--- config.mk ---
export PLATFORM = ihp-sg13g2
export DESIGN_NAME = fp_compare_pipe
export DESIGN_NICKNAME = d
export VERILOG_FILES = /design/src/rtl/fp_cmp_pkg.sv /design/src/rtl/fp_cmp_core.sv /design/src/rtl/fp_compare_pipe.sv
export SDC_FILE = /design/constraint.sdc
export NUM_CORES = 1
export LEC_CHECK = 0
export BUFFER_PORTS_ARGS = -buffer_cell sg13g2_buf_2
export CAP_MARGIN = 20
export CORE_MARGIN = 20
export CORE_UTILIZATION = 40
export CTS_CLUSTER_SIZE = 5
export DETAILED_ROUTE_END_ITERATION = 10
export PLACE_DENSITY = 0.65
export SLEW_MARGIN = 20
export SYNTH_ARGS = -nofsm -noshare
export SYNTH_HDL_FRONTEND = slang
export SYNTH_SLANG_ARGS = --single-unit
--- constraint.sdc ---
create_clock -name clk -period 2.6 [get_ports clk]
set_input_delay 0.78 -clock clk [delete_from_list [all_inputs] [get_ports clk]]
set_output_delay 0.78 -clock clk [all_outputs]
set_load 0.02 [all_outputs]
--- src/rtl/fp_cmp_pkg.sv ---
// Shared op codes, exception codes and width helper for the FloPoCo float comparator.
package fp_cmp_pkg;

  typedef enum logic [2:0] {
    OP_LT = 3'd0,
    OP_LE = 3'd1,
    OP_GT = 3'd2,
    OP_GE = 3'd3,
    OP_EQ = 3'd4,
    OP_NE = 3'd5
  } cmp_op_e;

  typedef enum logic [1:0] {
    EXC_ZERO = 2'b00,
    EXC_NORM = 2'b01,
    EXC_INF  = 2'b10,
    EXC_NAN  = 2'b11
  } exc_e;

  // Operand width of a FloPoCo float: {exc[1:0], sign, exp[WE-1:0], frac[WF-1:0]}.
  function automatic int fpw(input int we, input int wf);
    return wf + we + 3;
  endfunction

endpackage

--- src/rtl/fp_cmp_core.sv ---
// Combinational classification and subtractor-free compare of two FloPoCo floats.
// Optional min/max selection when FPC_MINMAX_EN is defined.
module fp_cmp_core
  import fp_cmp_pkg::*;
#(
  parameter int WE = 11,
  parameter int WF = 10
) (
  input  logic [fpw(WE, WF)-1:0] a,
  input  logic [fpw(WE, WF)-1:0] b,
  output logic                   lt,
  output logic                   eq,
  output logic                   unord
`ifdef FPC_MINMAX_EN
  ,
  output logic [fpw(WE, WF)-1:0] min_val,
  output logic [fpw(WE, WF)-1:0] max_val
`endif
);

  localparam int W  = fpw(WE, WF);
  localparam int KW = WE + WF + 2;

  // Zero and infinity carry no meaningful exp/frac, so they collapse to one key each.
  function automatic logic [KW-1:0] mag_key(input logic [W-1:0] x);
    logic [1:0] exc;
    exc = x[W-1 -: 2];
    if (exc == EXC_ZERO || exc == EXC_INF) return {exc, {(WE + WF){1'b0}}};
    return {exc, x[WE+WF-1:0]};
  endfunction

  logic [KW-1:0] key_a, key_b;
  logic          sign_a, sign_b;
  logic          both_zero;

  assign key_a     = mag_key(a);
  assign key_b     = mag_key(b);
  assign sign_a    = a[W-3];
  assign sign_b    = b[W-3];
  assign unord     = (a[W-1 -: 2] == EXC_NAN) || (b[W-1 -: 2] == EXC_NAN);
  assign both_zero = (key_a == '0) && (key_b == '0);
  assign eq        = both_zero || ((key_a == key_b) && (sign_a == sign_b));

  // NOTE: every output of a combinational block gets a default first so no latch is inferred.
  always_comb begin
    lt = 1'b0;
    if (!both_zero) begin
      if (sign_a != sign_b) lt = sign_a;
      else if (sign_a)      lt = key_b < key_a;
      else                  lt = key_a < key_b;
    end
  end

`ifdef FPC_MINMAX_EN
  always_comb begin
    min_val = a;
    max_val = a;
    if (unord) begin
      min_val = {EXC_NAN, {(W - 2){1'b0}}};
      max_val = {EXC_NAN, {(W - 2){1'b0}}};
    end else if (both_zero && (sign_a != sign_b)) begin
      min_val = {EXC_ZERO, 1'b1, {(W - 3){1'b0}}};
      max_val = '0;
    end else if (!eq) begin
      min_val = lt ? a : b;
      max_val = lt ? b : a;
    end
  end
`endif

endmodule

--- src/rtl/fp_compare_pipe.sv ---
// Elastic valid/ready pipeline around fp_cmp_core: compare in stage 0, STAGES deep, tag sideband.
// Define FPC_MINMAX_EN to add out_min/out_max carried alongside the result.
module fp_compare_pipe
  import fp_cmp_pkg::*;
#(
  parameter int WE     = 11,
  parameter int WF     = 10,
  parameter int STAGES = 2,
  parameter int TAG_W  = 8
) (
  input  logic                   clk,
  input  logic                   rst,
  input  logic                   in_valid,
  output logic                   in_ready,
  input  logic [fpw(WE, WF)-1:0] in_a,
  input  logic [fpw(WE, WF)-1:0] in_b,
  input  logic [2:0]             in_op,
  input  logic [TAG_W-1:0]       in_tag,
  output logic                   out_valid,
  input  logic                   out_ready,
  output logic                   out_res,
  output logic                   out_unord,
  output logic [TAG_W-1:0]       out_tag
`ifdef FPC_MINMAX_EN
  ,
  output logic [fpw(WE, WF)-1:0] out_min,
  output logic [fpw(WE, WF)-1:0] out_max
`endif
);

  localparam int W = fpw(WE, WF);

  typedef struct packed {
    logic             res;
    logic             unord;
    logic [TAG_W-1:0] tag;
`ifdef FPC_MINMAX_EN
    logic [W-1:0]     mn;
    logic [W-1:0]     mx;
`endif
  } stage_t;

  logic lt, eq, unord;
`ifdef FPC_MINMAX_EN
  logic [W-1:0] min_val, max_val;
`endif

  fp_cmp_core #(.WE(WE), .WF(WF)) u_core (
    .a       (in_a),
    .b       (in_b),
    .lt      (lt),
    .eq      (eq),
    .unord   (unord)
`ifdef FPC_MINMAX_EN
    ,
    .min_val (min_val),
    .max_val (max_val)
`endif
  );

  logic res;

  always_comb begin
    res = 1'b0;
    case (in_op)
      OP_LT:   res = lt;
      OP_LE:   res = lt | eq;
      OP_GT:   res = ~lt & ~eq;
      OP_GE:   res = ~lt;
      OP_EQ:   res = eq;
      OP_NE:   res = ~eq;
      default: res = 1'b0;
    endcase
    if (unord) res = (in_op == OP_NE);
  end

  stage_t stage_in;

  always_comb begin
    stage_in       = '0;
    stage_in.res   = res;
    stage_in.unord = unord;
    stage_in.tag   = in_tag;
`ifdef FPC_MINMAX_EN
    stage_in.mn    = min_val;
    stage_in.mx    = max_val;
`endif
  end

  logic [STAGES-1:0] valid_q;
  stage_t            data_q [STAGES];
  logic [STAGES:0]   adv;

  // A stage may load when it is empty or its contents move on this cycle.
  always_comb begin
    adv[STAGES] = out_ready;
    for (int k = STAGES - 1; k >= 0; k--) adv[k] = ~valid_q[k] | adv[k+1];
  end

  assign in_ready = adv[0];

  // NOTE: the data registers are reset as well because the outputs must read 0 out of reset.
  always_ff @(posedge clk or posedge rst) begin
    if (rst) begin
      valid_q <= '0;
      for (int k = 0; k < STAGES; k++) data_q[k] <= '0;
    end else begin
      // NOTE: sequential state uses non-blocking assignments so every stage sees pre-edge values.
      if (adv[0]) begin
        valid_q[0] <= in_valid;
        if (in_valid) data_q[0] <= stage_in;
      end
      for (int k = 1; k < STAGES; k++) begin
        if (adv[k]) begin
          valid_q[k] <= valid_q[k-1];
          if (valid_q[k-1]) data_q[k] <= data_q[k-1];
        end
      end
    end
  end

  assign out_valid = valid_q[STAGES-1];
  assign out_res   = data_q[STAGES-1].res;
  assign out_unord = data_q[STAGES-1].unord;
  assign out_tag   = data_q[STAGES-1].tag;
`ifdef FPC_MINMAX_EN
  assign out_min   = data_q[STAGES-1].mn;
  assign out_max   = data_q[STAGES-1].mx;
`endif

endmodule

--- ihp-sg13g2_excerpts/config.mk ---
# Some lines of ihp-sg13g2/config.mk
# A value set with ?= is a default, which the design's own settings replace.
export DONT_USE_CELLS += \
sg13g2_lgcp_1 \
sg13g2_sighold \
sg13g2_slgcp_1 \
sg13g2_dfrbp_2
export CORE_MARGIN ?= 17.5
export PLACE_DENSITY ?= 0.65
export MIN_ROUTING_LAYER    ?= Metal2
export MAX_ROUTING_LAYER    ?= Metal5
--- ihp-sg13g2_excerpts/tech.lef ---
# Some lines of ihp-sg13g2/lef/sg13g2_tech.lef
LAYER Metal1
  TYPE ROUTING ;
  DIRECTION HORIZONTAL ;
  PITCH 0.42 ;
  WIDTH 0.16 ;
END Metal1
LAYER Metal2
  TYPE ROUTING ;
  DIRECTION VERTICAL ;
  PITCH 0.48 ;
  WIDTH 0.20 ;
END Metal2
LAYER Metal3
  TYPE ROUTING ;
  DIRECTION HORIZONTAL ;
  PITCH 0.42 ;
  WIDTH 0.20 ;
END Metal3
LAYER Metal4
  TYPE ROUTING ;
  DIRECTION VERTICAL ;
  PITCH 0.48 ;
  WIDTH 0.20 ;
END Metal4
LAYER Metal5
  TYPE ROUTING ;
  DIRECTION HORIZONTAL ;
  PITCH 0.42 ;
  WIDTH 0.20 ;
END Metal5
# Some lines of ihp-sg13g2/lef/sg13g2_stdcell.lef
SITE CoreSite
  CLASS CORE ;
  SIZE 0.48 BY 3.78 ;
END CoreSite
--- ihp-sg13g2_excerpts/setRC.tcl ---
# Some lines of ihp-sg13g2/setRC.tcl
# kohm/um and pF/um, for estimates until the routed wires are extracted.
set_layer_rc -layer Metal2 -resistance 2.53519E-03 -capacitance 1.69121E-04
set_layer_rc -layer Metal3 -resistance 1.54329E-03 -capacitance 1.82832E-04
set_layer_rc -layer Metal4 -resistance 6.31424E-04 -capacitance 1.66454E-04
set_layer_rc -layer Metal5 -resistance 6.84051E-04 -capacitance 8.57431E-05
set_wire_rc -signal -resistance 2.07259E-03 -capacitance 1.73072E-04
set_wire_rc -clock -resistance 2.48603E-03 -capacitance 1.44812E-04
--- ihp-sg13g2_excerpts/cells.lib ---
/* Excerpt of the cell library that the flow read, with its values unchanged. It holds, for a
   selection of cell families, the type with the most instances after synthesis of run 1. Some cells
   of the worst setup path after layout of run 1 are included. Some of that path's arcs have their
   delay table, in full. Where several tables fit an arc's edges, the slowest sets its delay; tables
   that set no delay on this path are left out. Other cells, attributes and tables are omitted. */
/* ihp-sg13g2/lib/sg13g2_stdcell_typ_1p20V_25C.lib */
library (sg13g2_stdcell_typ_1p20V_25C) {
  delay_model : table_lookup;
  capacitive_load_unit (1,pf);
  leakage_power_unit : "1pW";
  time_unit : "1ns";
  voltage_unit : "1V";
  nom_temperature : 25;
  nom_voltage : 1.2;
  operating_conditions (sg13g2_stdcell_typ_1p20V_25C) {
    process : 1;
    temperature : 25;
    voltage : 1.2;
  }
  lu_table_template (TIMING_DELAY_7x7ds1) {
    variable_1 : input_net_transition;
    variable_2 : total_output_net_capacitance;
  }
  cell (sg13g2_a221oi_1) {
    area : 14.5152;
    pin (Y) {
      direction : "output";
      function : "!((A1*A2)+(B1*B2)+C1)";
      timing () {
        related_pin : "B1";
        timing_sense : negative_unate;
        timing_type : combinational;
        when : "(A1 * !A2 * B2 * !C1)";
        cell_rise (TIMING_DELAY_7x7ds1) {
          index_1 ("0.0186, 0.0966, 0.174, 0.3294, 0.6408, 1.263, 2.5074");
          index_2 ("0.001, 0.0234, 0.039, 0.0648, 0.108, 0.18, 0.3");
          values ( \
            "0.0954356, 0.296232, 0.433787, 0.660945, 1.04095, 1.67418, 2.72955", \
            "0.122105, 0.32595, 0.464102, 0.691878, 1.0722, 1.70558, 2.76193", \
            "0.141586, 0.351917, 0.490416, 0.718543, 1.0994, 1.73289, 2.78956", \
            "0.169938, 0.40228, 0.54362, 0.772564, 1.15366, 1.78748, 2.84372", \
            "0.207464, 0.48954, 0.64349, 0.881386, 1.26593, 1.90095, 2.95675", \
            "0.254606, 0.618826, 0.801697, 1.06937, 1.4767, 2.12261, 3.17955", \
            "0.323366, 0.80188, 1.03714, 1.36095, 1.83484, 2.5348, 3.6255" \
          );
        }
      }
    }
    pin (A1) {
      direction : "input";
      capacitance : 0.00296655;
      rise_capacitance : 0.00294125;
      fall_capacitance : 0.00299185;
    }
    pin (A2) {
      direction : "input";
      capacitance : 0.00300247;
      rise_capacitance : 0.00305076;
      fall_capacitance : 0.00295419;
    }
    pin (B1) {
      direction : "input";
      capacitance : 0.00292453;
      rise_capacitance : 0.00291621;
      fall_capacitance : 0.00293285;
    }
    pin (B2) {
      direction : "input";
      capacitance : 0.00302059;
      rise_capacitance : 0.00308525;
      fall_capacitance : 0.00295594;
    }
    pin (C1) {
      direction : "input";
      capacitance : 0.0028559;
      rise_capacitance : 0.00293337;
      fall_capacitance : 0.00277843;
    }
  }
  cell (sg13g2_dfrbpq_1) {
    area : 48.9888;
    cell_leakage_power : 510.516;
    pin (Q) {
      direction : "output";
      function : "IQ";
    }
    pin (CLK) {
      direction : "input";
      capacitance : 0.00276968;
      rise_capacitance : 0.00296935;
      fall_capacitance : 0.00253673;
    }
    pin (D) {
      direction : "input";
      capacitance : 0.00141962;
      rise_capacitance : 0.00140953;
      fall_capacitance : 0.00142972;
    }
    pin (RESET_B) {
      direction : "input";
      capacitance : 0.00508666;
      rise_capacitance : 0.00509659;
      fall_capacitance : 0.00507838;
    }
    ff (IQ,IQN) {
      clear : "RESET_B'";
      clocked_on : "CLK";
      next_state : "D";
    }
  }
  cell (sg13g2_inv_1) {
    area : 5.4432;
    cell_leakage_power : 63.0032;
    pin (Y) {
      direction : "output";
      function : "!(A)";
    }
    pin (A) {
      direction : "input";
      capacitance : 0.00286745;
      rise_capacitance : 0.0029192;
      fall_capacitance : 0.00281571;
    }
  }
  cell (sg13g2_mux2_1) {
    area : 18.144;
    cell_leakage_power : 246.339;
    pin (X) {
      direction : "output";
      function : "(!S*A0)+(S*A1)";
    }
    pin (A0) {
      direction : "input";
      capacitance : 0.00278055;
      rise_capacitance : 0.00282301;
      fall_capacitance : 0.00273808;
    }
    pin (A1) {
      direction : "input";
      capacitance : 0.00288461;
      rise_capacitance : 0.0029269;
      fall_capacitance : 0.00284232;
    }
    pin (S) {
      direction : "input";
      capacitance : 0.00505031;
      rise_capacitance : 0.00509659;
      fall_capacitance : 0.00500403;
    }
  }
  cell (sg13g2_nand2b_1) {
    area : 9.072;
    cell_leakage_power : 128.618;
    pin (Y) {
      direction : "output";
      function : "!(!A_N*B)";
    }
    pin (A_N) {
      direction : "input";
      capacitance : 0.00224218;
      rise_capacitance : 0.0022721;
      fall_capacitance : 0.00221226;
    }
    pin (B) {
      direction : "input";
      capacitance : 0.00302537;
      rise_capacitance : 0.00314371;
      fall_capacitance : 0.00290704;
    }
  }
  cell (sg13g2_o21ai_1) {
    area : 9.072;
    cell_leakage_power : 126.64;
    pin (Y) {
      direction : "output";
      function : "!((A1+A2)*B1)";
      timing () {
        related_pin : "B1";
        timing_sense : negative_unate;
        timing_type : combinational;
        when : "(!A1 * A2)";
        cell_rise (TIMING_DELAY_7x7ds1) {
          index_1 ("0.0186, 0.0966, 0.174, 0.3294, 0.6408, 1.263, 2.5074");
          index_2 ("0.001, 0.0234, 0.039, 0.0648, 0.108, 0.18, 0.3");
          values ( \
            "0.0262113, 0.103863, 0.156151, 0.242507, 0.386914, 0.627693, 1.0289", \
            "0.049992, 0.147256, 0.200681, 0.287231, 0.43188, 0.672791, 1.0747", \
            "0.0625123, 0.18345, 0.241251, 0.329751, 0.474512, 0.715363, 1.11694", \
            "0.0802571, 0.241576, 0.311932, 0.411152, 0.56194, 0.803997, 1.20556", \
            "0.103777, 0.328262, 0.421662, 0.547293, 0.722422, 0.979961, 1.38616", \
            "0.13537, 0.446501, 0.576663, 0.744918, 0.972709, 1.28196, 1.72688", \
            "0.176977, 0.604649, 0.788552, 1.02673, 1.33513, 1.7471, 2.29607" \
          );
        }
      }
    }
    pin (A1) {
      direction : "input";
      capacitance : 0.00337155;
      rise_capacitance : 0.00346418;
      fall_capacitance : 0.00327892;
    }
    pin (A2) {
      direction : "input";
      capacitance : 0.0033406;
      rise_capacitance : 0.00352754;
      fall_capacitance : 0.00315366;
    }
    pin (B1) {
      direction : "input";
      capacitance : 0.00320963;
      rise_capacitance : 0.00329962;
      fall_capacitance : 0.00311964;
    }
  }
}
== After elaboration in Yosys (flattened, before gate mapping) ==
Index checks and enable logic that the tools add are counted.
Widths: inputs -> output; s select.

* Flip-flop bits (word level): 22
* Output and inout port bits: 12
* Bits of input ports: 63
* Word-level logic and storage cells: 54

* Reductions and logical operators: 13
* Order comparisons: 2
* Equal/unequal tests: 12
* Mux-type cells: 11
* Bitwise logic cells: 8

{| class="wikitable"
|+ Operators by type and width
! cell !! count
|-
| $mux 23 || 4
|-
| $logic_not 23->1 || 2
|-
| $lt 23x23->1 || 2
|-
| $eq 23x23->1 || 1
|-
| $eq 2x2->1 const B || 4
|-
| $eq 3x2->1 const B || 2
|-
| $eq 3x3->1 const B || 2
|-
| $mux 1 || 6
|-
| $pmux 1 s6 || 1
|-
| $logic_not 2->1 || 2
|-
| $logic_or 1x1->1 || 4
|-
| $not 1->1 || 4
|-
| $reduce_and 2->1 || 2
|-
| $eq 3x1->1 const B || 1
|-
| $logic_not 3->1 || 1
|-
| $or 1x1->1 || 3
|-
| $logic_and 1x1->1 || 2
|-
| $and 1x1->1 || 1
|-
| $eq 1x1->1 || 1
|-
| $ne 1x1->1 || 1
|}

== Logic depth before layout (Yosys ltp) ==
Gate-level depths: netlist of run 1.

* Word-level depth: 12
* Gate-level depth with buffers: 12

== Hierarchy ==
Synthesis of run 1 repeated with hierarchy kept, for this count alone.

* Cells, all modules: 225
* Area, all modules: 3151.3 sq um

{| class="wikitable"
|+ By module, submodules not included
! module !! cells each !! instances !! seq. area each (sq um) !! area each (sq um)
|-
| fp_compare_pipe || 71 || 1 || 1077.8 || 1687.4
|-
| fp_cmp_core || 154 || 1 || 0.0 || 1464.0
|}

== Worst setup path before layout of run 1 ==
No wires, ideal clock.

* Path kind: input -> register
* From: in in_a[17]
* To: reg data_q[19] in the netlist's numbering
* Setup slack: 0.459 ns
* Stages: 10
* Arrival time: 2.017 ns
* Cells stage by stage: or2_1 a221oi_1 o21ai_1 nor4_2 nand4_1 o21ai_1 or3_1 nand3b_1 a221oi_1 o21ai_1

* Cells in the longest elaborated chain, start to end: 9

{| class="wikitable"
|+ RTL lines
! element !! RTL line !! text
|-
| from (decl) || fp_compare_pipe.sv:15 || <nowiki>input logic [fpw(WE, WF)-1:0] in_a,</nowiki>
|-
| $mux 23 * || fp_cmp_core.sv:29 || <nowiki>return {exc, x[WE+WF-1:0]};</nowiki>
|-
| $lt 23x23->1 (on tied branches) || fp_cmp_core.sv:50, fp_cmp_core.sv:49 ||
|-
| $mux 1 || fp_cmp_core.sv:49 || <nowiki>else if (sign_a) lt = key_b < key_a;</nowiki>
|-
| $mux 1 || fp_cmp_core.sv:48 || <nowiki>if (sign_a != sign_b) lt = sign_a;</nowiki>
|-
| $mux 1 || fp_cmp_core.sv:47 || <nowiki>if (!both_zero) begin</nowiki>
|-
| $not 1->1 || fp_compare_pipe.sv:68, fp_compare_pipe.sv:69 ||
|-
| $and 1x1->1 || fp_compare_pipe.sv:68 || <nowiki>OP_GT: res = ~lt & ~eq;</nowiki>
|-
| $pmux 1 s6 * || fp_compare_pipe.sv:65 || <nowiki>case (in_op)</nowiki>
|-
| $mux 1 * || fp_compare_pipe.sv:74 || <nowiki>if (unord) res = (in_op == OP_NE);</nowiki>
|-
| to (signal, indexed assignment) || fp_compare_pipe.sv:116 || <nowiki>if (valid_q[k-1]) data_q[k] <= data_q[k-1];</nowiki>
|-
| to (decl) || fp_compare_pipe.sv:91 || <nowiki>stage_t data_q [STAGES];</nowiki>
|}

Mark *: on every way between the ends. The rest lies on a longest branch, timed or not.
A chain may end at the register's enable or synchronous reset.

== Worst setup path in the final report of run 1 ==
* From: in in_b[22]
* To: reg data_q[19] in the netlist's numbering

* Cells in the longest elaborated chain, start to end: 12

{| class="wikitable"
|+ RTL lines
! element !! RTL line !! text
|-
| from (decl) || fp_compare_pipe.sv:16 || <nowiki>input logic [fpw(WE, WF)-1:0] in_b,</nowiki>
|-
| $eq 2x2->1 or $logic_not 2->1 (tied branches) || fp_cmp_core.sv:28 || <nowiki>if (exc == EXC_ZERO || exc == EXC_INF) return {exc, {(WE + WF){1'b0}}};</nowiki>
|-
| $logic_or 1x1->1 || fp_cmp_core.sv:28 ||
|-
| $mux 1 || fp_cmp_core.sv:28 ||
|-
| $mux 23 || fp_cmp_core.sv:29 ||
|-
| $lt 23x23->1 (on tied branches) || fp_cmp_core.sv:50, fp_cmp_core.sv:49 ||
|-
| $mux 1 || fp_cmp_core.sv:49 ||
|-
| $mux 1 || fp_cmp_core.sv:48 ||
|-
| $mux 1 || fp_cmp_core.sv:47 ||
|-
| $not 1->1 || fp_compare_pipe.sv:68, fp_compare_pipe.sv:69 ||
|-
| $and 1x1->1 || fp_compare_pipe.sv:68 ||
|-
| $pmux 1 s6 || fp_compare_pipe.sv:65 ||
|-
| $mux 1 * || fp_compare_pipe.sv:74 ||
|}

Mark *: on every way between the ends. The rest lies on a longest branch, timed or not. The select of a mux whose other input is x is not followed.

== Cells and area after synthesis of run 1, for the excerpt's cell types ==
{| class="wikitable"
|+ Instances and area
! library cell !! count !! area of all instances (sq um)
|-
| o21ai_1 || 25 || 226.8
|-
| dfrbpq_1 || 22 || 1077.8
|-
| mux2_1 || 19 || 344.7
|-
| inv_1 || 19 || 103.4
|-
| nand2b_1 || 18 || 163.3
|-
| a221oi_1 || 10 || 145.2
|-
| other types (24) || 130 || 1271.5
|-
| total || 243 || 3332.6
|}

== Slew, load and delay along the final worst setup path of run 1 ==
With extracted wires. A load is pins plus wire; the timer also models wire resistance, so a delay can differ from the table's value at that load.

* Path kind: input -> register
* Arrival at the input port: 0.7800 ns

{| class="wikitable"
|+ Arcs
! library cell !! pins !! transitions !! wire delay to the input (ns) !! slew at the input (ns) !! fanout !! output load (pF) !! arc delay (ns)
|-
| buf_2 || A->X || rise->rise || 0.0001 || 0.0002 || 5 || 0.0384 || 0.1041
|-
| buf_1 || A->X || rise->rise || 0.0004 || 0.0867 || 6 || 0.0267 || 0.1540
|-
| nand3_1 || A->Y || rise->fall || 0.0003 || 0.1152 || 1 || 0.0037 || 0.0918
|-
| o21ai_1 || B1->Y || fall->rise || 0.0000 || 0.0700 || 1 || 0.0041 || 0.0545
|-
| a22oi_1 || A1->Y || rise->fall || 0.0000 || 0.0771 || 2 || 0.0106 || 0.1123
|-
| nor4_2 || A->Y || fall->rise || 0.0001 || 0.0901 || 3 || 0.0103 || 0.1907
|-
| nand4_1 || A->Y || rise->fall || 0.0001 || 0.1485 || 1 || 0.0037 || 0.1195
|-
| o21ai_1 || A1->Y || fall->rise || 0.0000 || 0.0982 || 6 || 0.0237 || 0.2585
|-
| or3_1 || C->X || rise->rise || 0.0003 || 0.2597 || 1 || 0.0045 || 0.1439
|-
| nand3b_1 || C->Y || rise->fall || 0.0001 || 0.0370 || 1 || 0.0036 || 0.0818
|-
| a221oi_1 || B1->Y || fall->rise || 0.0000 || 0.0636 || 1 || 0.0039 || 0.1371
|-
| o21ai_1 || A1->Y || rise->fall || 0.0000 || 0.1189 || 1 || 0.0016 || 0.0810
|}

* Arrival time: 2.3105 ns
* Data required time: 2.6758 ns
* Setup slack: 0.3653 ns

==> impl_metrics.tcl, run 1 <==
set metrics [dict create \
    synth_nets 306 \
    share_seq_of_total_power_pct 59.0 \
    max_cap_viol_count 0 \
    finalHoldViolations 0 \
    via_per_inst 5.727 \
    grt_pass1_wl_mm 11.62 \
    p_comb_share_pct 25.4 \
    slew_violations 0 \
    clk_path_buf_depth 2 \
    grt_start_max_net_pins 9 \
    final_cell_mix "buf_2 (74), o21ai_1 (25), dfrbpq_1 (22)" \
    area_growth_pct 19.92 \
    synth.yosys.warnings 1 \
    ctsResizeCount 0 \
    h-tree-depth 2 \
    syn_area_per_cell_sq_um 13.72 \
    vias 1827 \
    dieArea_sq_mm 0.01724 \
    drv_fanout 0 \
    dr.pass1.iters 4 \
    synthDominantCellAreaShare_pct 32.34 \
    cts_buffers 5 \
    ys.flop_type "dfrbpq_1" \
    setup_viol 0 \
    yosysTopAreaCell "dfrbpq_1" \
    worstHoldPathCells 2 \
    ys_ff_latch 22 \
    grt_usage_pct 5.830 \
    grt_pass1_vias 1872 \
    core_region_area_sq_mm 0.007887 \
    ir_drop_v 0.001977 \
    worst_pin_slew_ps 259.7 \
    diodes 0 \
    place_area_sq_mm 0.003914 \
    p_total_uw 937.0 \
    worst_hold_path_type "reg -> reg" \
    die_y_um 131.3 \
    critical_path.max_stage_delay_ps 260 \
    post-route-drc-count 0 \
    cts_setup_buffers 0 \
    worst_path_most_repeated_cell "o21ai_1" \
    reg2reg_depth 4 \
    gr-total-overflow 0 \
    yosysUniqueCellTypes 30 \
    cts_hold_buffers 0 \
    dp.cells 312 \
    power.switching_uw 211.8 \
    startpoint_type "primary input" \
    rows 23 \
    layout_commonest_cell "buf_2" \
    drive_gt1_share_pct 25.71 \
    power_switching_share_pct 22.61 \
    cp-end-kind "flip-flop" \
    min_period_ps 2235 \
    fin_area_sq_mm 0.003997 \
    cts_sinks 22 \
    clk_latency_ps 190 \
    routed_wl_mm 7.342 \
    critical_path_class "in -> reg" \
    synthCells 243 \
    portBuffers 74 \
    slew_headroom_pct 89.64 \
    tritoncts "built" \
    min_period_over_period_pct 85.95 \
    synth_area_sq_mm 0.003333 \
    nWellTaps 0 \
    ant_nets 0 \
    dpl.hpwl_mm 6.323 \
    utilization_pct 50.68 \
    outcome "finished, final reports clean" \
    clkPwrFrac_pct 15.6 \
    crit_fanout 6 \
    drt_iter0_drc 76 \
    clkTransAtPathRegs_ps 40 \
    cellLeakagePower_nw 256.9 \
    p_per_area_mw_per_mm2 234.4 \
    cp.arrival_ps 2310 \
    place.gp.congestion 0.5535 \
    routedWlPerCell_um 23.02 \
    initial_core_util_pct 42.26 \
    finalSetupTns_ps 0 \
    cts-root-buf "buf_4" \
    antenna_found_initial 0 \
    stdcell_count 319 \
    intPower_uw 724.9 \
    worst_ep_required_time_ps 2680 \
    nNetsFinal 382 \
    rsz0062_at_grt "false" \
    synthTopCellsByArea "dfrbpq_1 (32%), mux2_1 (10%), o21ai_1 (6.8%)" \
    clock_skew_ps 1.859 \
    io-pin-count 75 \
    cp_cell_sequence "buf_2 -> buf_1 -> nand3_1 -> o21ai_1 -> a22oi_1 -> nor4_2 -> nand4_1 -> o21ai_1 -> or3_1 -> nand3b_1 -> a221oi_1 -> o21ai_1" \
    ys_seq_area_share_pct 32.34 \
    fmax_ghz 0.4475 \
    crit_path_top_delay_cell "o21ai_1" \
    die_w_um 131.3 \
]
## critical path, delay by kind of cell
family	cells	cell delay (ps)
AO/OA/AOI/OAI	5	640
buffers and inverters	2	250
AND/OR/NAND/NOR	5	620
## power by group through the flow
stage / Clock [mW] / Sequential (mW) / Combinational (mW)
4_1_cts: 0.149 / 0.555 / 0.241
3_3_place_gp: 0 / 0.556 / 0.237
6_report: 0.146 / 0.553 / 0.238
5_1_grt: 0.160 / 0.559 / 0.261
3_5_place_dp: 0 / 0.560 / 0.240
2_1_floorplan: 0 / 0.555 / 0.156
## registers in the layout, indices dropped and copies added, names as in the netlist
name and cells:
data_q 10, out_unord 1, valid_q 2, out_tag 8, out_res 1
## synth_stat cells, drive strengths merged, types with 10 or more instances
master	instances
o21ai	25
dfrbpq	22
inv	21
mux2	19
nand2b	18
nand2	17
buf	16
nor2b	14
a21oi	12
a22oi	11
a221oi	10
## routing by layer
layer / share of wire (%) / routed length (um) / GRT usage (%) / vias up
Metal1: - / - / - / 1020
Metal4: 1.1 / 78 / 0 / 0
Metal3: 43 / 3149 / 9.004 / 25
Metal2: 56 / 4114 / 15.08 / 782
Metal5: 0 / 0 / 0 / -
## logic make-up after synthesis
group | Yosys count | share of synthesized area [%]
muxes | 19 | 10.34
AOI/OAI and AO/OA | 61 | 19.15
DFF | 22 | 32.34
xor gates and xnor gates | 2 | 0.8711
and+or+nand+nor | 102 | 28.20
buffers and inverters | 37 | 9.092
## through the flow
step | hold slack (ps) | setup WS [ps]
2_1_floorplan | 262.3 | 458.5
4_1_cts | 287.4 | 347.3
3_5_place_dp | 275.5 | 144.6
5_1_grt | 305.4 | 187.7
6_report | 284.8 | 365.3
3_3_place_gp | 280.7 | 200.8
## layout make-up
type	instances	area, sq um
clock buffers	5	72.58
flip-flops and latches	22	1078
repair buffers	85	751.2
multi-input cells	184	1952
clock inverters	2	10.89
fillers	503	3890
inverters	21	132.5
## final timing paths
check	from	endpoint	slack, ps
worst max-delay path	in_b[22]	data_q[19]$_DFFE_PP0P_	370
worst min-delay path	data_q[18]$_DFFE_PP0P_	data_q[18]$_DFFE_PP0P_	280
worst max register to register	valid_q[1]$_DFFE_PP0P_	data_q[15]$_DFFE_PP0P_	1610
worst min register to register	data_q[18]$_DFFE_PP0P_	data_q[18]$_DFFE_PP0P_	280
max in group asynchronous	rst	data_q[18]$_DFFE_PP0P_	1290
min in group asynchronous	rst	out_tag[0]$_DFFE_PP0P_	900
No activity file was read; power rests on OpenSTA's default activity.
==> run 2: changes to the inputs <==
--- a/config.mk
+++ b/config.mk
@@ -7,11 +7,10 @@
 export LEC_CHECK = 0
 export BUFFER_PORTS_ARGS = -buffer_cell sg13g2_buf_2
 export CAP_MARGIN = 20
-export CORE_MARGIN = 20
 export CORE_UTILIZATION = 40
 export CTS_CLUSTER_SIZE = 5
 export DETAILED_ROUTE_END_ITERATION = 10
-export PLACE_DENSITY = 0.65
+export PLACE_DENSITY = 0.68
 export SLEW_MARGIN = 20
 export SYNTH_ARGS = -nofsm -noshare
 export SYNTH_HDL_FRONTEND = slang
==> constraint.sdc (replaced) <==
create_clock -name clk -period 1.95 [get_ports clk]
set_input_delay 0.585 -clock clk [delete_from_list [all_inputs] [get_ports clk]]
set_output_delay 0.585 -clock clk [all_outputs]
set_load 0.02 [all_outputs]
==> run 2 against run 1 <==
Sequential share of layout area fell by 2.1 points; clock power is 32% higher; combinational power is 44% higher; critical endpoint unchanged; global-route usage rose by 0.60 points; cell count rose by 14%; final area is 8.4% higher; wire length is essentially flat; setup slack got worse by 300 ps; die area is 7.5% lower; utilization up 4.3 points.
==> impl_metrics.tcl, run 2 (same netlist as run 1, synthesis figures left out) <==
set metrics [dict create \
    outcome "finished, final reports clean" \
    routedWlPerCell_um 20.23 \
    clock_skew_ps 2.430 \
    regMostFlops "data_q" \
    post-route-drc-count 0 \
    portBuffers 74 \
    min_period_ps 1889 \
    setup_viol 0 \
    rsz0062_at_grt "true" \
    worstHoldPathCells 2 \
    final_cell_mix "buf_2 (84), buf_1 (45), o21ai_1 (25)" \
    nWellTaps 0 \
    dpl.hpwl_mm 6.403 \
    initial_core_util_pct 42.26 \
    diodes 0 \
    cellLeakagePower_nw 242.7 \
    nNetsFinal 426 \
    p_total_mw 1.272 \
    reg2reg_depth 4 \
    place.gp.congestion 0.5344 \
    slew_headroom_pct 90.62 \
    grt_pass1_vias 2115 \
    clk_path_buf_depth 2 \
    core_region_area_sq_mm 0.007887 \
    gr-total-overflow 0 \
    drt_iter0_drc 80 \
    min_period_over_period_pct 96.85 \
    finalHoldViolations 0 \
    drv_fanout 0 \
    worst_pin_slew_ps 235.2 \
    drive_gt1_share_pct 25.34 \
    cts_sinks 22 \
    io-pin-count 75 \
    crit_fanout 4 \
    clkTransAtPathRegs_ps 40 \
    max_cap_viol_count 0 \
    cts_buffers 5 \
    stdcell_count 363 \
    fill_cells 480 \
    clk_latency_ps 190 \
    die_w_um 126.3 \
    grt_pass1_wl_mm 12.03 \
    dp.cells 354 \
    routed_wl_mm 7.343 \
    dieArea_sq_mm 0.01595 \
    slew_violations 0 \
    finalSetupTns_ps 0 \
    rows 23 \
    largest_reg_flops 10 \
    critical_path_class "in -> reg" \
    dr.pass1.iters 4 \
    ir_drop_v 0.003026 \
    area_growth_pct 30.05 \
    grt_usage_pct 6.425 \
    startpoint_type "primary input" \
    cts-root-buf "buf_4" \
    tritoncts "built" \
    worst_ep_required_time_ps 2020 \
    cp.arrival_ps 1960 \
    ant_nets 0 \
    worst_hold_path_type "reg -> reg" \
    die_y_um 126.3 \
    antenna_found_initial 0 \
    fmax_ghz 0.5295 \
    h-tree-depth 2 \
    cp-end-kind "flip-flop" \
    via_per_inst 5.460 \
    cts_hold_buffers 0 \
    vias 1982 \
    layout_commonest_cell "buf_2" \
    grt_start_max_net_pins 9 \
    p_per_area_mw_per_mm2 293.5 \
]
==> run 2: changes by cell type in the layout (fill, tap and decap cells not counted), sizes merged <==
cell | before | now
buf | 90 | 134
==> run 2: worst max-delay path, stage by stage <==
cell and delay [ps]:
buf_2 60, or2_1 110, a221oi_1 190, a21oi_1 130, nor4_2 120, buf_1 100, and4_1 170, nand3_1 90
mux2_1 150, o21ai_1 50, a221oi_1 110, o21ai_1 90
==> run 2: stage by stage <==
stage	utilization (%)	worst slack (ps)	hold slack, ps	cell area, sq um
floorplan	-	3.504	262.3	3333
global placement	53.69	-168.7	273.0	4235
detailed placement	53.69	-194.2	278.2	4235
CTS	54.75	9.477	290.3	4318
global route	54.96	-65.22	309.9	4335
finish	54.96	61.47	286.3	4335
==> run 2: layout make-up <==
class / count / area, sq um / area share, %
Inverter: 21 / 132.5 / 3.056
Multi-Input combinational cell: 184 / 1952 / 45.04
Clock inverter: 2 / 10.89 / 0.2512
Clock buffer: 5 / 72.58 / 1.674
Timing Repair Buffer: 129 / 1089 / 25.12
Sequential cell: 22 / 1078 / 24.86
==> run 2: repair_timing <==
item                                    4_1_cts  5_1_grt
endpoints found under the setup margin        0        1
endpoints found under the hold margin         0        0
setup buffers                                 0        2
resized for setup                             0        1
==> run 2: final timing paths <==
check,start,to,slack [ps]
worst max-delay path,in_b[17],data_q[19]$_DFFE_PP0P_,60
worst min-delay path,data_q[18]$_DFFE_PP0P_,data_q[18]$_DFFE_PP0P_,290
worst max register to register,valid_q[1]$_DFFE_PP0P_,data_q[10]$_DFFE_PP0P_,980
worst min register to register,data_q[18]$_DFFE_PP0P_,data_q[18]$_DFFE_PP0P_,290
max in group asynchronous,rst,data_q[10]$_DFFE_PP0P_,850
min in group asynchronous,rst,out_tag[4]$_DFFE_PP0P_,670
==> run 2: report_power, final <==
group | internal (mW) | switching, mW
Sequential | 0.709 | 0.0277
Combinational | 0.177 | 0.165
Clock | 0.0974 | 0.0954
Total | 0.984 | 0.288
==> run 2: per-layer routing <==
layer | GRT usage [%] | wire, um
Metal5 | 0 | 0
Metal4 | 0 | 50
Metal3 | 10.20 | 3177
Metal2 | 16.22 | 4115
==> run 3: changes to the inputs <==
--- a/config.mk
+++ b/config.mk
@@ -5,12 +5,14 @@
 export SDC_FILE = /design/constraint.sdc
 export NUM_CORES = 1
 export LEC_CHECK = 0
+export ABC_AREA = 1
 export BUFFER_PORTS_ARGS = -buffer_cell sg13g2_buf_2
 export CAP_MARGIN = 20
-export CORE_UTILIZATION = 40
+export CORE_UTILIZATION = 47
 export CTS_CLUSTER_SIZE = 5
 export DETAILED_ROUTE_END_ITERATION = 10
-export PLACE_DENSITY = 0.68
+export PLACE_DENSITY = 0.78
+export SETUP_SLACK_MARGIN = 0.1
 export SLEW_MARGIN = 20
 export SYNTH_ARGS = -nofsm -noshare
 export SYNTH_HDL_FRONTEND = slang
==> run 3 against run 2 <==
Critical path depth up 11; cell count rose by 4.4%; sequential share of layout area down 1.3 points; maximum frequency fell by 2.1%; critical path type unchanged; largest power group unchanged.
==> impl_metrics.tcl, run 3 <==
set metrics [dict create \
    outcome "finished, final reports clean" \
    min_period_ps 1929 \
    finalHoldWorstSlack_ps 294.5 \
    cellLeakagePower_nw 157.7 \
    h-tree-depth 2 \
    drt_iter0_drc 74 \
    rows 21 \
    critical_path_class "in -> reg" \
    synthDominantCellAreaShare_pct 32.73 \
    io-pin-count 75 \
    drive_gt1_share_pct 36.15 \
    pre_cts_slack_ps -208.1 \
    worst_hold_path_type "reg -> reg" \
    min_to "out_tag[0]$_DFFE_PP0P_" \
    yosys-top-cells-count "nand2_1 (77), inv_1 (31), dfrbpq_1 (22), nor2_1 (15), a21oi_1 (14)" \
    min_period_over_period_pct 98.93 \
    grt_start_max_net_pins 9 \
    cts_sinks 22 \
    antenna_found_initial 0 \
    vias 1967 \
    rsz0062_at_grt "true" \
    cp-end-kind "flip-flop" \
    grt_usage_pct 7.232 \
    fmax_ghz 0.5184 \
    clock_skew_ps 2.790 \
    drv_fanout 0 \
    slew_headroom_pct 90.27 \
    worstHoldPathCells 2 \
    initial_core_util_pct 49.96 \
    nWellTaps 0 \
    reg2reg_depth 4 \
    slew_violations 0 \
    regMostFlops "data_q" \
    ys_ff_latch 22 \
    synth.yosys.warnings 1 \
    dieArea_sq_mm 0.01409 \
    routedWlPerCell_um 19.88 \
    yosysUniqueCellTypes 27 \
    area_growth_pct 38.84 \
    diodes 0 \
    tritoncts "built" \
    die_y_um 118.7 \
    ir_drop_v 0.001554 \
    synthCells 255 \
    gr-total-overflow 0 \
    ant_nets 0 \
    rrSetupSlack_ps 870 \
    startpoint_type "primary input" \
    routed_wl_mm 7.534 \
    max_cap_viol_count 0 \
    portBuffers 74 \
    finalHoldViolations 0 \
    via_per_inst 5.190 \
    layout_commonest_cell "buf_2" \
    grt_pass1_vias 1967 \
    yosysTopAreaCell "dfrbpq_1" \
    ys.flop_type "dfrbpq_1" \
    syn_area_per_cell_sq_um 12.91 \
    ys_seq_area_share_pct 32.73 \
    nNetsFinal 442 \
    dr.pass1.iters 4 \
    cts_hold_buffers 0 \
    timing.final.ws_setup_ps 20.84 \
    clk_path_buf_depth 2 \
    die_w_um 118.7 \
    cts-root-buf "buf_4" \
    clkTransAtPathRegs_ps 40 \
    setup_viol 0 \
    clk_latency_ps 190 \
    p_per_area_mw_per_mm2 306.4 \
    cts_buffers 5 \
    synth.most_common_cell "nand2_1" \
    place.gp.congestion 0.5399 \
    worst_ep_required_time_ps 2030 \
    post-route-drc-count 0 \
    final_cell_mix "buf_2 (74), nand2_1 (51), buf_1 (46)" \
    grt_pass1_wl_mm 11.73 \
    rr_startpoint "valid_q[1]$_DFFE_PP0P_" \
    core_region_area_sq_mm 0.006592 \
    worst_pin_slew_ps 244.0 \
    synth_area_sq_mm 0.003293 \
    min_from "out_tag[0]$_DFFE_PP0P_" \
    synth_nets 318 \
    r2r-end "data_q[17]$_DFFE_PP0P_" \
    crit_fanout 7 \
    synthTopCellsByArea "dfrbpq_1 (33%), nand2_1 (17%), buf_16 (6.9%)" \
    dpl.hpwl_mm 5.986 \
    largest_reg_flops 10 \
    cp.arrival_ps 2010 \
]
run 3: kinds of logic (layout without fill, tap and decap cells):
family	after synthesis	count (layout)	synth area share [%]
buf+inv	49	173	15.37
compound gates	32	32	9.140
simple gates	137	137	34.82
flops	22	22	32.73
xor+xnor	3	3	1.322
mux	12	12	6.612
run 3: final cells by class:
| cell class | count | area (sq um) |
|---|---|---|
| clock buffer | 5 | 72.58 |
| clock inverter | 2 | 10.89 |
| fill | 348 | 2019 |
| inverter | 33 | 190.5 |
| multi-input combinational | 184 | 1831 |
| sequential | 22 | 1078 |
| timing repair buffer | 133 | 1390 |
run 3: through the flow:
stage,instances,power [mW],setup TNS [ps],area [sq um],utilization [%]
global route,379,1.476,-89.03,4572,69.36
finish,379,1.401,0,4572,69.36
floorplan,255,1.035,0,3293,-
detailed placement,360,1.162,-208.1,4026,61.08
CTS,375,1.373,0,4316,65.48
global placement,360,1.148,-154.4,4026,61.08
run 3: power breakdown:
part	total (mW)	internal, mW	switching [mW]
Sequential	0.776	0.744	0.0320
Clock	0.195	0.0975	0.0971
Combinational	0.430	0.217	0.214
run 3: critical path, cell delays in order:
cell,delay [ps]
buf_16,60
buf_16,70
buf_8,70
nand2_2,40
inv_2,30
a22oi_1,100
buf_1,100
buf_1,70
buf_1,80
nand2_2,60
nand2_2,30
nand2_1,60
nand2_2,50
nand2_2,50
nand2_2,50
nand2_2,50
nand2_2,40
nand3_1,110
buf_1,110
a21oi_2,70
nand2_1,60
nand2_1,40
nand2_1,40
run 3: per-layer routing:
metal	global-route usage (%)	routed length, um	vias to the layer above
Metal1	-	-	1067
Metal4	0	154	0
Metal3	10.56	3014	30
Metal2	19.48	4365	870
Metal5	0	0	-
run 3: repair_timing:
| item | in CTS | in global routing |
|---|---|---|
| setup buffers | 8 | 4 |
| setup endpoints to repair | 1 | 1 |
| resized for setup | 18 | 38 |
| endpoints found under the hold margin | 0 | 0 |
| pin swaps | 8 | 13 |
run 3: worst max path at each step:
stage / slack, ps / cells past startpoint / from / to
after floorplan: 70 / 19 / in_b[22] / data_q[19]$_DFFE_PP0P_
after global placement: -150 / 19 / in_b[22] / data_q[19]$_DFFE_PP0P_
after detailed placement: -210 / 19 / in_b[22] / data_q[19]$_DFFE_PP0P_
after CTS: 70 / 19 / in_a[22] / data_q[19]$_DFFE_PP0P_
after global routing: -90 / 23 / in_a[22] / data_q[19]$_DFFE_PP0P_
final: 20 / 23 / in_a[22] / data_q[19]$_DFFE_PP0P_
